--- config.mk ---
export PLATFORM = ihp-sg13g2
export DESIGN_NAME = multicycle_control
export DESIGN_NICKNAME = d
export VERILOG_FILES = /design/src/rtl/multicycle_control.sv
export SDC_FILE = /design/constraint.sdc
export NUM_CORES = 1
export LEC_CHECK = 0
export BUFFER_PORTS_ARGS = -buffer_cell sg13g2_buf_1
export CORE_UTILIZATION = 53
export CTS_CLUSTER_DIAMETER = 60
export CTS_CLUSTER_SIZE = 4
export DETAILED_ROUTE_END_ITERATION = 12
export PLACE_DENSITY = 0.8
export SLEW_MARGIN = 20
export SYNTH_ARGS = -nofsm -noshare
export SYNTH_HDL_FRONTEND = slang
export SYNTH_SLANG_ARGS = --single-unit
--- constraint.sdc ---
create_clock -name clk -period 1.56 [get_ports clk]
set_clock_uncertainty 0.15 [all_clocks]
set_input_delay 0.156 -clock clk [delete_from_list [all_inputs] [get_ports clk]]
set_output_delay 0.156 -clock clk [all_outputs]
set_load 0.01 [all_outputs]
--- src/rtl/multicycle_control.sv ---
// Multicycle RV32I control FSM: sequences fetch/decode/execute/memory/writeback, with a
// timed memory handshake, illegal-instruction trapping and a registered retire pulse.
module multicycle_control #(
    parameter int unsigned INSTR_WIDTH   = 32,
    parameter int unsigned ALUCTRL_WIDTH = 4,
    parameter int unsigned MEM_TIMEOUT   = 16
) (
    input  logic                     clk,
    input  logic                     rst,
    input  logic [INSTR_WIDTH-1:0]   instr,
    input  logic                     Zero,
    input  logic                     mem_ready,
    output logic                     mem_req,
    output logic                     MemWrite,
    output logic                     AdrSrc,
    output logic                     IRWrite,
    output logic                     PCWrite,
    output logic                     RegWrite,
    output logic [1:0]               ALUSrcA,
    output logic [1:0]               ALUSrcB,
    output logic [ALUCTRL_WIDTH-1:0] ALUctrl,
    output logic [2:0]               IMMsrc,
    output logic [1:0]               ResultSrc,
    output logic                     instr_done,
    output logic                     trap,
    output logic [1:0]               trap_cause
);

    localparam int unsigned WaitW = $clog2(MEM_TIMEOUT);

    localparam logic [6:0] OpReg    = 7'b0110011;
    localparam logic [6:0] OpImm    = 7'b0010011;
    localparam logic [6:0] OpLoad   = 7'b0000011;
    localparam logic [6:0] OpStore  = 7'b0100011;
    localparam logic [6:0] OpBranch = 7'b1100011;
    localparam logic [6:0] OpJal    = 7'b1101111;
    localparam logic [6:0] OpJalr   = 7'b1100111;
    localparam logic [6:0] OpLui    = 7'b0110111;
    localparam logic [6:0] OpAuipc  = 7'b0010111;

    localparam logic [ALUCTRL_WIDTH-1:0] AluAdd   = ALUCTRL_WIDTH'(0);
    localparam logic [ALUCTRL_WIDTH-1:0] AluSub   = ALUCTRL_WIDTH'(1);
    localparam logic [ALUCTRL_WIDTH-1:0] AluAnd   = ALUCTRL_WIDTH'(2);
    localparam logic [ALUCTRL_WIDTH-1:0] AluOr    = ALUCTRL_WIDTH'(3);
    localparam logic [ALUCTRL_WIDTH-1:0] AluXor   = ALUCTRL_WIDTH'(4);
    localparam logic [ALUCTRL_WIDTH-1:0] AluSlt   = ALUCTRL_WIDTH'(5);
    localparam logic [ALUCTRL_WIDTH-1:0] AluSltu  = ALUCTRL_WIDTH'(6);
    localparam logic [ALUCTRL_WIDTH-1:0] AluSll   = ALUCTRL_WIDTH'(7);
    localparam logic [ALUCTRL_WIDTH-1:0] AluSrl   = ALUCTRL_WIDTH'(8);
    localparam logic [ALUCTRL_WIDTH-1:0] AluSra   = ALUCTRL_WIDTH'(9);
    localparam logic [ALUCTRL_WIDTH-1:0] AluPassB = ALUCTRL_WIDTH'(10);

    localparam logic [2:0] ImmI = 3'd0;
    localparam logic [2:0] ImmS = 3'd1;
    localparam logic [2:0] ImmB = 3'd2;
    localparam logic [2:0] ImmU = 3'd3;
    localparam logic [2:0] ImmJ = 3'd4;

    localparam logic [1:0] SrcAPc    = 2'b00;
    localparam logic [1:0] SrcAOldPc = 2'b01;
    localparam logic [1:0] SrcARs1   = 2'b10;
    localparam logic [1:0] SrcBRs2   = 2'b00;
    localparam logic [1:0] SrcBImm   = 2'b01;
    localparam logic [1:0] SrcBFour  = 2'b10;
    localparam logic [1:0] ResAluOut = 2'b00;
    localparam logic [1:0] ResMdr    = 2'b01;
    localparam logic [1:0] ResAlu    = 2'b10;

    localparam logic [1:0] CauseIllegal = 2'b01;
    localparam logic [1:0] CauseTimeout = 2'b10;

    typedef enum logic [3:0] {
        StFetch, StDecode, StExecR, StExecI, StLui, StAluWb, StMemAdr, StMemRd,
        StMemWr, StMemWb, StBranch, StJal, StJalr, StJumpLink, StTrap
    } state_e;

    state_e           state_q, state_d, dec_state;
    logic [WaitW-1:0] wait_q, wait_d;
    logic             trap_q, trap_d;
    logic [1:0]       cause_q, cause_d;
    logic             done_q, done_d;
    logic [2:0]       dec_imm;
    logic             waiting, timeout, taken;

    logic [6:0] opcode;
    logic [2:0] funct3;
    logic [6:0] funct7;
    logic       unused_instr;

    assign opcode       = instr[6:0];
    assign funct3       = instr[14:12];
    assign funct7       = instr[31:25];
    assign unused_instr = ^{instr[24:15], instr[11:7]};

    function automatic logic [ALUCTRL_WIDTH-1:0] alu_op(input logic [2:0] f3, input logic alt);
        case (f3)
            3'b000:  return alt ? AluSub : AluAdd;
            3'b001:  return AluSll;
            3'b010:  return AluSlt;
            3'b011:  return AluSltu;
            3'b100:  return AluXor;
            3'b101:  return alt ? AluSra : AluSrl;
            3'b110:  return AluOr;
            default: return AluAnd;
        endcase
    endfunction

    // Opcode/funct legality and DECODE successor; anything unrecognised lands in StTrap.
    always_comb begin
        dec_state = StTrap;
        dec_imm   = ImmI;
        case (opcode)
            OpReg: begin
                if (funct7 == 7'b0000000 ||
                    (funct7 == 7'b0100000 && (funct3 == 3'b000 || funct3 == 3'b101))) begin
                    dec_state = StExecR;
                end
            end
            OpImm: begin
                if (funct3 == 3'b001) begin
                    if (funct7 == 7'b0000000) dec_state = StExecI;
                end else if (funct3 == 3'b101) begin
                    if (funct7 == 7'b0000000 || funct7 == 7'b0100000) dec_state = StExecI;
                end else begin
                    dec_state = StExecI;
                end
            end
            OpLoad: begin
                if (funct3 inside {3'b000, 3'b001, 3'b010, 3'b100, 3'b101}) dec_state = StMemAdr;
            end
            OpStore: begin
                dec_imm = ImmS;
                if (funct3 <= 3'b010) dec_state = StMemAdr;
            end
            OpBranch: begin
                dec_imm = ImmB;
                if (funct3 != 3'b010 && funct3 != 3'b011) dec_state = StBranch;
            end
            OpJal: begin
                dec_imm   = ImmJ;
                dec_state = StJal;
            end
            OpJalr:  dec_state = StJalr;
            OpLui: begin
                dec_imm   = ImmU;
                dec_state = StLui;
            end
            OpAuipc: begin
                dec_imm   = ImmU;
                dec_state = StAluWb;
            end
            default: dec_state = StTrap;
        endcase
    end

    // bge/bgeu/beq take on Zero, the rest on !Zero.
    assign taken = funct3[2] ? (Zero == funct3[0]) : (Zero != funct3[0]);

    always_ff @(posedge clk) begin
        if (rst) begin
            state_q <= StFetch;
            wait_q  <= '0;
            trap_q  <= 1'b0;
            cause_q <= 2'b00;
            done_q  <= 1'b0;
        end else begin
            state_q <= state_d;
            wait_q  <= wait_d;
            trap_q  <= trap_d;
            cause_q <= cause_d;
            done_q  <= done_d;
        end
    end

    assign waiting = state_q inside {StFetch, StMemRd, StMemWr};
    assign timeout = waiting && !mem_ready && (wait_q == WaitW'(MEM_TIMEOUT - 1));

    always_comb begin
        state_d = state_q;
        cause_d = cause_q;
        case (state_q)
            StFetch:  if (mem_ready) state_d = StDecode;
            StDecode: begin
                state_d = dec_state;
                if (dec_state == StTrap) cause_d = CauseIllegal;
            end
            StExecR, StExecI, StLui:                   state_d = StAluWb;
            StAluWb, StMemWb, StBranch, StJumpLink:    state_d = StFetch;
            StMemAdr: state_d = opcode[5] ? StMemWr : StMemRd;
            StMemRd:  if (mem_ready) state_d = StMemWb;
            StMemWr:  if (mem_ready) state_d = StFetch;
            StJal, StJalr:                             state_d = StJumpLink;
            StTrap:   state_d = StTrap;
            default:  state_d = StFetch;
        endcase
        if (timeout) begin
            state_d = StTrap;
            cause_d = CauseTimeout;
        end
        trap_d = trap_q | (state_d == StTrap);
        done_d = (state_d == StFetch) &&
                 (state_q inside {StAluWb, StMemWr, StMemWb, StBranch, StJumpLink});
        wait_d = (waiting && !mem_ready && state_d == state_q) ? wait_q + WaitW'(1) : '0;
    end

    // Held quiet while rst is asserted so nothing is enabled during reset.
    always_comb begin
        mem_req   = 1'b0;
        MemWrite  = 1'b0;
        AdrSrc    = 1'b0;
        IRWrite   = 1'b0;
        PCWrite   = 1'b0;
        RegWrite  = 1'b0;
        ALUSrcA   = SrcAPc;
        ALUSrcB   = SrcBRs2;
        ALUctrl   = AluAdd;
        IMMsrc    = ImmI;
        ResultSrc = ResAluOut;
        if (!rst) begin
            case (state_q)
                StFetch: begin
                    mem_req = 1'b1;
                    ALUSrcB = SrcBFour;
                    if (mem_ready) begin
                        IRWrite   = 1'b1;
                        PCWrite   = 1'b1;
                        ResultSrc = ResAlu;
                    end
                end
                StDecode: begin
                    ALUSrcA = SrcAOldPc;
                    ALUSrcB = SrcBImm;
                    IMMsrc  = dec_imm;
                end
                StExecR: begin
                    ALUSrcA = SrcARs1;
                    ALUctrl = alu_op(funct3, funct7[5]);
                end
                StExecI: begin
                    ALUSrcA = SrcARs1;
                    ALUSrcB = SrcBImm;
                    ALUctrl = alu_op(funct3, funct7[5] && funct3 == 3'b101);
                end
                StLui: begin
                    ALUSrcB = SrcBImm;
                    IMMsrc  = ImmU;
                    ALUctrl = AluPassB;
                end
                StAluWb: RegWrite = 1'b1;
                StMemAdr: begin
                    ALUSrcA = SrcARs1;
                    ALUSrcB = SrcBImm;
                    IMMsrc  = opcode[5] ? ImmS : ImmI;
                end
                StMemRd: begin
                    mem_req = 1'b1;
                    AdrSrc  = 1'b1;
                end
                StMemWr: begin
                    mem_req  = 1'b1;
                    MemWrite = 1'b1;
                    AdrSrc   = 1'b1;
                end
                StMemWb: begin
                    RegWrite  = 1'b1;
                    ResultSrc = ResMdr;
                end
                StBranch: begin
                    ALUSrcA = SrcARs1;
                    ALUctrl = funct3[2] ? (funct3[1] ? AluSltu : AluSlt) : AluSub;
                    PCWrite = taken;
                end
                StJal: PCWrite = 1'b1;
                StJalr: begin
                    ALUSrcA   = SrcARs1;
                    ALUSrcB   = SrcBImm;
                    PCWrite   = 1'b1;
                    ResultSrc = ResAlu;
                end
                StJumpLink: begin
                    RegWrite  = 1'b1;
                    ResultSrc = ResAlu;
                    ALUSrcB   = SrcBFour;
                end
                default: ;
            endcase
        end
    end

    assign instr_done = done_q;
    assign trap       = trap_q;
    assign trap_cause = cause_q;

endmodule

==> summary.txt, run 1 <==
Minimum clock period: 1.50 ns
Tapcells: 0
Iteration count of the initial detailed-routing pass: 4
IO Port Bufs: 43
Seq/Total Area, Yosys: 22.3%
Slew @ Worst Pin: 0.195 ns
Starting Density: 55.3%
CTS Buffer Depth: 2
Max H-tree Level: 1
Leak: 0.109 uW
Crit Path Category: flop to output pin
Fmax: 668 MHz
Crit start category: flop
I/O pins: 59
Synth Flop Type: dfrbpq_1
Pwr Density: 451 mW/mm2
Status: finished clean
Largest net degree at the start of global routing: 9
Global Route Usage Sum: 7.68%
Cell count after placement: 293
HP Class: input port to flop
Vias: 1,714
WL final: 5940 um
Routed Antenna Nets: 0
CP arrival: 1.19 ns
Post-synthesis mux area share: 0.689%
Slowest cell delay on critical path: 0.23 ns
Nets: 334
Fin util: 66.2%
Final period utilization: 95.9%
DR vias/cell: 5.79
GPL Wtd Cong: 0.494
Max-fanout violation count: 0
Die span in y: 106 um
Die ar.: 0.0111 mm2
XOR/XNOR Fraction of Synth Area: 2.76%
Antenna diode count: 0
Global-route wire length before repair: 9920 um
CTS tree: done
Crit path max fanout: 7
Clock Tree Root: buf_4
Cts bufs inserted: 3
Main combinational cell family by area after synthesis: simple AND/OR/NAND/NOR gates
Initial antenna violation count: 0
Max cap viols: 0
Core box area: 0.00477 mm2
Setup TNS: 0 ns
Post-route DRC violation count: 0
Number of global-route vias before repair: 1,656
Mapped Avg Cell Area: 11.6 um2
Required @ worst endpoint: 1.25 ns
Fraction of the mapped netlist area in simple logic gates: 40.6%
Clock insertion delay at the later pin of the skew report: 0.17 ns
Worst path cell trace: buf_2 -> nand2_2 -> nor4_2 -> a21o_1 -> a221oi_1 -> nor3_1 -> buf_1
Grt ovf: 0
Clk sinks: 12
Crit. End Element: output pin
Rel. slew slack: 92.2%
Max-slew violation count: 0
Starting DRT DRC Count: 266
Synthesized area: 0.00263 mm2
WL/cell: 20.1 um
Ratio of cells with drive above 1 in the final layout: 8.78%
VDD IR max: 0.00221 V
Final hold vios: 0
Post-synthesis compound-gate area fraction: 23.5%
Warnings, synthesis: 1
Slowest cell on crit path: dfrbpq_2
Area delta synth->final: 19.8%
Dpl ws: 0.0755 ns
Setup WS post-layout: 0.0636 ns
Final setup viols: 0
Cell variety after synth: 35
Fin cells: 296
Detailed Place HPWL: 4910 um
Clock-pin slew on the worst setup and hold paths: 0.04 ns
Fillcell total: 281
#FFs+latches synth: 12
Std cell rows: 18
Unrepaired setup endpoints after global routing: true
Die Width: 106 um
Mapped Cells: 227
routing by layer:
metal	GRT usage, %	wire length, um
Metal4	0	220
Metal3	11.0	2490
Metal2	21.0	3230
Metal5	0	0
cells by family after synthesis:
family,Yosys count
AND/OR/NAND/NOR,120
buffers and inverters,29
XOR/XNOR,5
flip-flops,12
other,1
AO/OA/AOI/OAI,59
multiplexers,1
cell usage in the layout (no fill, tap or decap), types with 10 or more instances in the layout:
cell type and count:
nor3_1 13, nor2b_1 11, nor2_1 32, buf_1 63, a21oi_1 16, tiehi 12, o21ai_1 18, a22oi_1 11
inv_1 15, nand2_1 13, dfrbpq_1 10
area by class of cell:
type / count / area (um2) / share of cell area (%)
timing repair buffer: 68 / 517 / 16.4
tie: 12 / 87.1 / 2.76
clock buffer: 3 / 43.5 / 1.38
sequential: 12 / 591 / 18.7
inverter: 16 / 88.9 / 2.82
multi-input combinational: 185 / 1830 / 57.9
state kept, by name (all words and copies together), names as in the netlist:
name,cells
instr_done,1
state_q,4
trap,1
trap_cause,2
wait_q,4
power breakdown:
group / switching [uW] / internal [uW] / total [uW]
sequential: 47.0 / 502 / 549
clock: 57.8 / 70.6 / 128
combinational: 437 / 310 / 747
total: 542 / 883 / 1420
worst paths after layout:
kind	startpoint	to	slack (ns)	cells after the start
worst max-delay path	state_q[0]	IMMsrc[0]	0.06	7
worst min-delay path	rst	state_q[1]	0.07	2
worst max register to register	state_q[3]	trap	0.10	8
worst min register to register	trap	trap	0.14	2
worst max-delay path, delay by kind of cell, from the launching register on:
family	cells	cell delay, ns
compound gates	2	0.20
buf+inv	2	0.24
flops	1	0.23
simple gates	3	0.35
synth_stat cells, types with 6 or more instances:
cell type	count	area (um2)
nor2_1	33	240
o21ai_1	18	163
a21oi_1	16	145
inv_1	16	87.1
nand2_1	15	109
nor3_1	15	136
dfrbpq_1	12	588
a22oi_1	11	119
nor2b_1	11	99.8
and2_1	7	63.5
nand2b_1	7	63.5
a21o_1	6	76.2
a221oi_1	6	87.1
per-stage QoR:
stage	instance area (um2)	power (uW)	hold WS, ns
finish	3160	1420	0.0657
global route	3160	1530	0.0858
CTS	3120	1400	0.0501
detailed placement	3060	1260	0.141
global placement	3060	1250	0.134
floorplan	2710	1030	0.0672
timing repair:
item / in CTS / in global routing
pin swaps: 0 / 0
gates cloned: 0 / 0
endpoints found under the hold margin: 0 / 0
resized for setup: 3 / 10
hold buffers: 0 / 0
endpoints found under the setup margin: 1 / 7
setup buffers: 0 / 0
No activity file was read; power rests on OpenSTA's default activity.
==> inputs of run 2 (changes only) <==
Settings changed: CORE_UTILIZATION 53 to 54, CTS_BUF_LIST set to sg13g2_buf_4, PLACE_DENSITY 0.8 to 0.81.
==> summary.txt, run 2 (synthesis gave the netlist of run 1 again) <==
Final hold vios: 0 (unchanged)
Fin util: 68.1% (was 66.2%)
Global Route Usage Sum: 7.98% (was 7.68%)
Fillcell total: 280 (was 281)
Iteration count of the initial detailed-routing pass: 4 (unchanged)
Post-CTS setup buffers: 0 (unchanged)
Dpl ws: 0.0723 ns (was 0.0755 ns)
Internal reg-to-reg setup slack: 0.09 ns (was 0.10 ns)
Pwr Density: 452 mW/mm2 (was 451 mW/mm2)
Crit Path Category: flop to output pin (unchanged)
Die Width: 105 um (was 106 um)
Routed Antenna Nets: 0 (unchanged)
Core box area: 0.00470 mm2 (was 0.00477 mm2)
CP arrival: 1.17 ns (was 1.19 ns)
P_sw: 553 uW (was 542 uW)
Fmax: 678 MHz (was 668 MHz)
Starting DRT DRC Count: 227 (was 266)
Clock-pin slew on the worst setup and hold paths: 0.04 ns (about the same)
Internal power: 895 uW (was 883 uW)
Crit start category: flop (unchanged)
Antenna diode count: 0 (unchanged)
GPL Wtd Cong: 0.503 (was 0.494)
Initial antenna violation count: 0 (unchanged)
VDD IR max: 0.00729 V (was 0.00221 V)
Logic pwr share: 53.5% (was 52.4%)
Post-route DRC violation count: 0 (unchanged)
Max-fanout violation count: 0 (unchanged)
Clock insertion delay at the later pin of the skew report: 0.17 ns (about the same)
Sw Share: 38.2% (was 38.0%)
DR vias/cell: 5.75 (was 5.79)
Commonest cells after routing, fill and taps aside: buf_1 (65), nor2_1 (32), o21ai_1 (18), a21oi_1 (16), inv_1 (14) (was buf_1 (63), nor2_1 (32), o21ai_1 (18), a21oi_1 (16), inv_1 (15))
Slew @ Worst Pin: 0.244 ns (was 0.195 ns)
CTS tree: done (unchanged)
Number of global-route vias before repair: 1,800 (was 1,656)
Setup WS post-layout: 0.0843 ns (was 0.0636 ns)
Hold_ws: 0.125 ns (was 0.0657 ns)
Area delta synth->final: 21.6% (was 19.8%)
I/O pins: 59 (unchanged)
CTS Buffer Depth: 2 (unchanged)
WL final: 6020 um (was 5940 um)
Starting Density: 56.0% (was 55.3%)
Max cap viols: 0 (unchanged)
Commonest non-fill, non-tap cell in the layout: buf_1 (unchanged)
Leak: 0.102 uW (was 0.109 uW)
Crit path max fanout: 8 (was 7)
Tapcells: 0 (unchanged)
Rel. slew slack: 90.3% (was 92.2%)
Global-route wire length before repair: 10,300 um (was 9920 um)
Status: finished clean (unchanged)
Vias: 1,741 (was 1,714)
Design Power: 1450 uW (was 1420 uW)
Die ar.: 0.0110 mm2 (was 0.0111 mm2)
Final period utilization: 94.6% (was 95.9%)
Die span in y: 105 um (was 106 um)
Sequential fraction of design power: 37.2% (was 38.6%)
Unrepaired setup endpoints after global routing: true (unchanged)
Clk sinks: 12 (unchanged)
HP Class: input port to flop (unchanged)
Clock Tree Root: buf_4 (unchanged)
Final setup viols: 0 (unchanged)
Fin cells: 303 (was 296)
Nets: 341 (was 334)
WL/cell: 19.9 um (was 20.1 um)
Minimum clock period: 1.48 ns (was 1.50 ns)
Detailed Place HPWL: 5070 um (was 4910 um)
Hold Buf Count CTS: 0 (unchanged)
Clock power frac: 9.3% (was 9.0%)
Cell count after placement: 300 (was 293)
Grt ovf: 0 (unchanged)
Required @ worst endpoint: 1.25 ns (about the same)
Max H-tree Level: 1 (unchanged)
Largest net degree at the start of global routing: 9 (unchanged)
Max-slew violation count: 0 (unchanged)
Ratio of cells with drive above 1 in the final layout: 10.6% (was 8.78%)
Std cell rows: 18 (unchanged)
Crit. End Element: output pin (unchanged)
IO Port Bufs: 43 (unchanged)
Cts bufs inserted: 3 (unchanged)
-- run 2: cell types whose count changed in the layout (fill, tap and decap cells not counted) --
cell | before | now
buf_1 | 63 | 65
buf_2 | 4 | 9
buf_4 | 3 | 4
buf_8 | 1 | 0
inv_1 | 15 | 14
inv_2 | 1 | 2
nor2b_1 | 11 | 10
nor2b_2 | 2 | 3
nor4_1 | 3 | 4
nor4_2 | 2 | 1
-- run 2: routing by layer --
layer	track usage, %	vias up	wire length, um
Metal5	0	-	0
Metal2	21.1	768	3340
Metal3	11.8	37	2520
Metal1	-	936	-
Metal4	0.314	0	167
-- run 2: stage by stage --
step	instance area (um2)	TNS, ns
after global placement	3110	0
final	3200	0
after floorplan	2710	0
after global routing	3200	-0.103
after CTS	3170	0
after detailed placement	3110	0
-- run 2: worst paths after layout --
path | startpoint | endpoint | cells past startpoint
max | state_q[0] | PCWrite | 8
min reg2reg | trap | trap | 2
min | rst | state_q[1] | 2
max reg2reg | state_q[2] | trap | 9
-- run 2: area by class of cell --
class	count	area [um2]	share of cell area (%)
Timing Repair Buffer	75	568	17.7
Sequential cell	12	591	18.5
Tie cell	12	87.1	2.72
Multi-Input combinational cell	185	1820	56.9
Clock buffer	3	43.5	1.36
Inverter	16	90.7	2.83
-- run 2: power by group through the flow --
stage               registers, uW  clock network [uW]  logic (uW)
floorplan                     530                   0         504
global placement              538                   0         729
detailed placement            539                   0         743
CTS                           534                 137         751
global route                  543                 146         873
finish                        539                 134         775
-- run 2: worst max-delay path, stage by stage, from the launching register on --
cell	delay (ns)
dfrbpq_2	0.23
buf_2	0.14
nor2_2	0.13
buf_2	0.14
nand3_1	0.11
o21ai_1	0.06
a21oi_1	0.04
nor2_1	0.05
buf_1	0.09
-- run 2: repair_timing --
action	CTS	global route
setup endpoints to repair	2	14
pin swaps	0	1
resized for setup	3	11
==> inputs of run 3 (changes only) <==
--- a/config.mk
+++ b/config.mk
@@ -13,4 +13,5 @@
 export DETAILED_ROUTE_END_ITERATION = 12
 export PLACE_DENSITY = 0.81
+export SKIP_CTS_REPAIR_TIMING = 1
 export SLEW_MARGIN = 20
 export SYNTH_ARGS = -nofsm -noshare
--- a/constraint.sdc
+++ b/constraint.sdc
@@ -3,3 +3,3 @@
 set_input_delay 0.156 -clock clk [delete_from_list [all_inputs] [get_ports clk]]
 set_output_delay 0.156 -clock clk [all_outputs]
-set_load 0.01 [all_outputs]
+set_load 0.1 [all_outputs]
==> summary.txt, run 3 (synthesis gave the netlist of run 1 again) <==
Commonest cells after routing, fill and taps aside: buf_1 (43), nor2_1 (28), o21ai_1 (18), a21oi_1 (16), buf_8 (16) (was buf_1 (65), nor2_1 (32), o21ai_1 (18), a21oi_1 (16), inv_1 (14))
VDD IR max: 0.00622 V (was 0.00729 V)
Commonest non-fill, non-tap cell in the layout: buf_1 (unchanged)
Leak: 0.0968 uW (was 0.102 uW)
Sw Share: 47.5% (was 38.2%)
Rel. slew slack: 83.2% (was 90.3%)
I/O pins: 59 (unchanged)
Std cell rows: 18 (unchanged)
DR vias/cell: 5.80 (was 5.75)
Multi-input gate area: 0.00185 mm2 (was 0.00182 mm2)
Post-route DRC violation count: 0 (unchanged)
Slowest cell on crit path: dfrbpq_2 (unchanged)
Required @ worst endpoint: 1.25 ns (about the same)
Detailed Place HPWL: 4940 um (was 5070 um)
Tapcells: 0 (unchanged)
CTS tree: done (unchanged)
Unrepaired setup endpoints after global routing: true (unchanged)
HP Class: flop to flop (was input port to flop)
Fin area: 0.00348 mm2 (was 0.00320 mm2)
Fillcell total: 249 (was 280)
Clock power frac: 7.0% (was 9.3%)
Area delta synth->final: 32.1% (was 21.6%)
Logic pwr share: 64.9% (was 53.5%)
Die Width: 105 um (unchanged)
Antenna diode count: 0 (unchanged)
CP arrival: 1.20 ns (was 1.17 ns)
Internal power: 1030 uW (was 895 uW)
Starting Density: 56.0% (unchanged)
Crit path max fanout: 8 (unchanged)
Largest net degree at the start of global routing: 9 (unchanged)
Vias: 1,728 (was 1,741)
Fin util: 74.0% (was 68.1%)
Crit start category: flop (unchanged)
Worst path cell trace: buf_8 -> inv_2 -> nand2_2 -> nor4_2 -> a21o_1 -> a221oi_1 -> nor3_2 -> buf_8 (was buf_2 -> nor2_2 -> buf_2 -> nand3_1 -> o21ai_1 -> a21oi_1 -> nor2_1 -> buf_1)
Minimum clock period: 1.51 ns (was 1.48 ns)
Sequential fraction of design power: 28.1% (was 37.2%)
Worst R2R Start: state_q[1] (was state_q[2])
Fmax: 663 MHz (was 678 MHz)
Cts bufs inserted: 3 (unchanged)
Max cap viols: 0 (unchanged)
Slew @ Worst Pin: 0.421 ns (was 0.244 ns)
Final hold vios: 0 (unchanged)
Ratio of cells with drive above 1 in the final layout: 19.8% (was 10.6%)
IO Port Bufs: 43 (unchanged)
Min-delay src: trap (was rst)
Core box area: 0.00470 mm2 (unchanged)
Setup TNS: 0 ns (unchanged)
Grt ovf: 0 (unchanged)
Global-route wire length before repair: 9860 um (was 10,300 um)
Critical Path Start: state_q[1] (was state_q[0])
GPL Wtd Cong: 0.495 (was 0.503)
Die span in y: 105 um (unchanged)
Max-fanout violation count: 0 (unchanged)
Setup WS post-layout: 0.0516 ns (was 0.0843 ns)
Max H-tree Level: 1 (unchanged)
Nets: 335 (was 341)
Max-slew violation count: 0 (unchanged)
Area of placed instances: 0.00340 mm2 (was 0.00311 mm2)
Clock Tree Root: buf_4 (unchanged)
Number of global-route vias before repair: 1,702 (was 1,800)
Reg area: 595 um2 (was 591 um2)
P_sw: 930 uW (was 553 uW)
Iteration count of the initial detailed-routing pass: 4 (unchanged)
Routed Antenna Nets: 0 (unchanged)
Final setup viols: 0 (unchanged)
Slowest cell delay on critical path: 0.21 ns (was 0.23 ns)
Die ar.: 0.0110 mm2 (unchanged)
Clock insertion delay at the later pin of the skew report: 0.17 ns (about the same)
Clk sinks: 12 (unchanged)
Pwr Density: 563 mW/mm2 (was 452 mW/mm2)
Initial antenna violation count: 0 (unchanged)
Global Route Usage Sum: 7.80% (was 7.98%)
Crit Path Category: flop to output pin (unchanged)
Dpl ws: 0.0921 ns (was 0.0723 ns)
WL/cell: 19.7 um (was 19.9 um)
Crit. End Element: output pin (unchanged)
Starting DRT DRC Count: 222 (was 227)
Clock-pin slew on the worst setup and hold paths: 0.05 ns (was 0.04 ns)
WL final: 5880 um (was 6020 um)
CTS Buffer Depth: 2 (unchanged)
Most used cell, CP: buf_8 (was buf_2)
Status: finished clean (unchanged)
Final period utilization: 96.7% (was 94.6%)
==> run 3: changes by cell type in the layout (fill, tap and decap cells not counted), sizes merged <==
cell | before | now
inv | 16 | 17
buf | 78 | 72
==> run 3: per-layer routing <==
layer / vias to the layer above / part of all wire [%] / global-route usage, % / wire length (um)
Metal5: - / 0 / 0 / 0
Metal4: 0 / 4.5 / 0.493 / 266
Metal3: 53 / 43 / 11.4 / 2500
Metal2: 749 / 53 / 20.5 / 3110
Metal1: 926 / - / - / -
==> run 3: metrics by stage <==
| step | cells | hold slack [ns] | power, uW |
|---|---|---|---|
| 3_5_place_dp | 294 | 0.136 | 1790 |
| 3_3_place_gp | 294 | 0.133 | 1780 |
| 5_1_grt | 298 | 0.161 | 2080 |
| 2_1_floorplan | 238 | 0.0672 | 1450 |
| 6_report | 298 | 0.144 | 1960 |
| 4_1_cts | 298 | 0.149 | 1930 |
==> run 3: layout make-up <==
cell class	instances	area share [%]
Tie cell	12	2.50
Timing Repair Buffer	69	23.0
Inverter	16	2.71
Clock inverter	1	0.156
Sequential cell	12	17.1
Multi-Input combinational cell	185	53.2
Clock buffer	3	1.25
==> run 3: worst paths after layout <==
path / to / slack, ns / cells after the start
max: IMMsrc[0] / 0.05 / 8
min reg2reg: trap / 0.14 / 2
min: trap / 0.14 / 2
max reg2reg: trap / 0.13 / 9
==> run 3: critical path: cells and delay by family (launching register included) <==
family,cells,cell delay (ns)
buf+inv,3,0.28
compound gates,2,0.22
simple gates,3,0.32
flops,1,0.21
==> run 3: power groups by stage <==
stage | sequential (uW) | combinational [uW] | clock (uW)
finish | 551 | 1270 | 137
global route | 557 | 1370 | 153
CTS | 542 | 1250 | 142
detailed placement | 548 | 1250 | 0
global placement | 546 | 1240 | 0
floorplan | 598 | 854 | 0
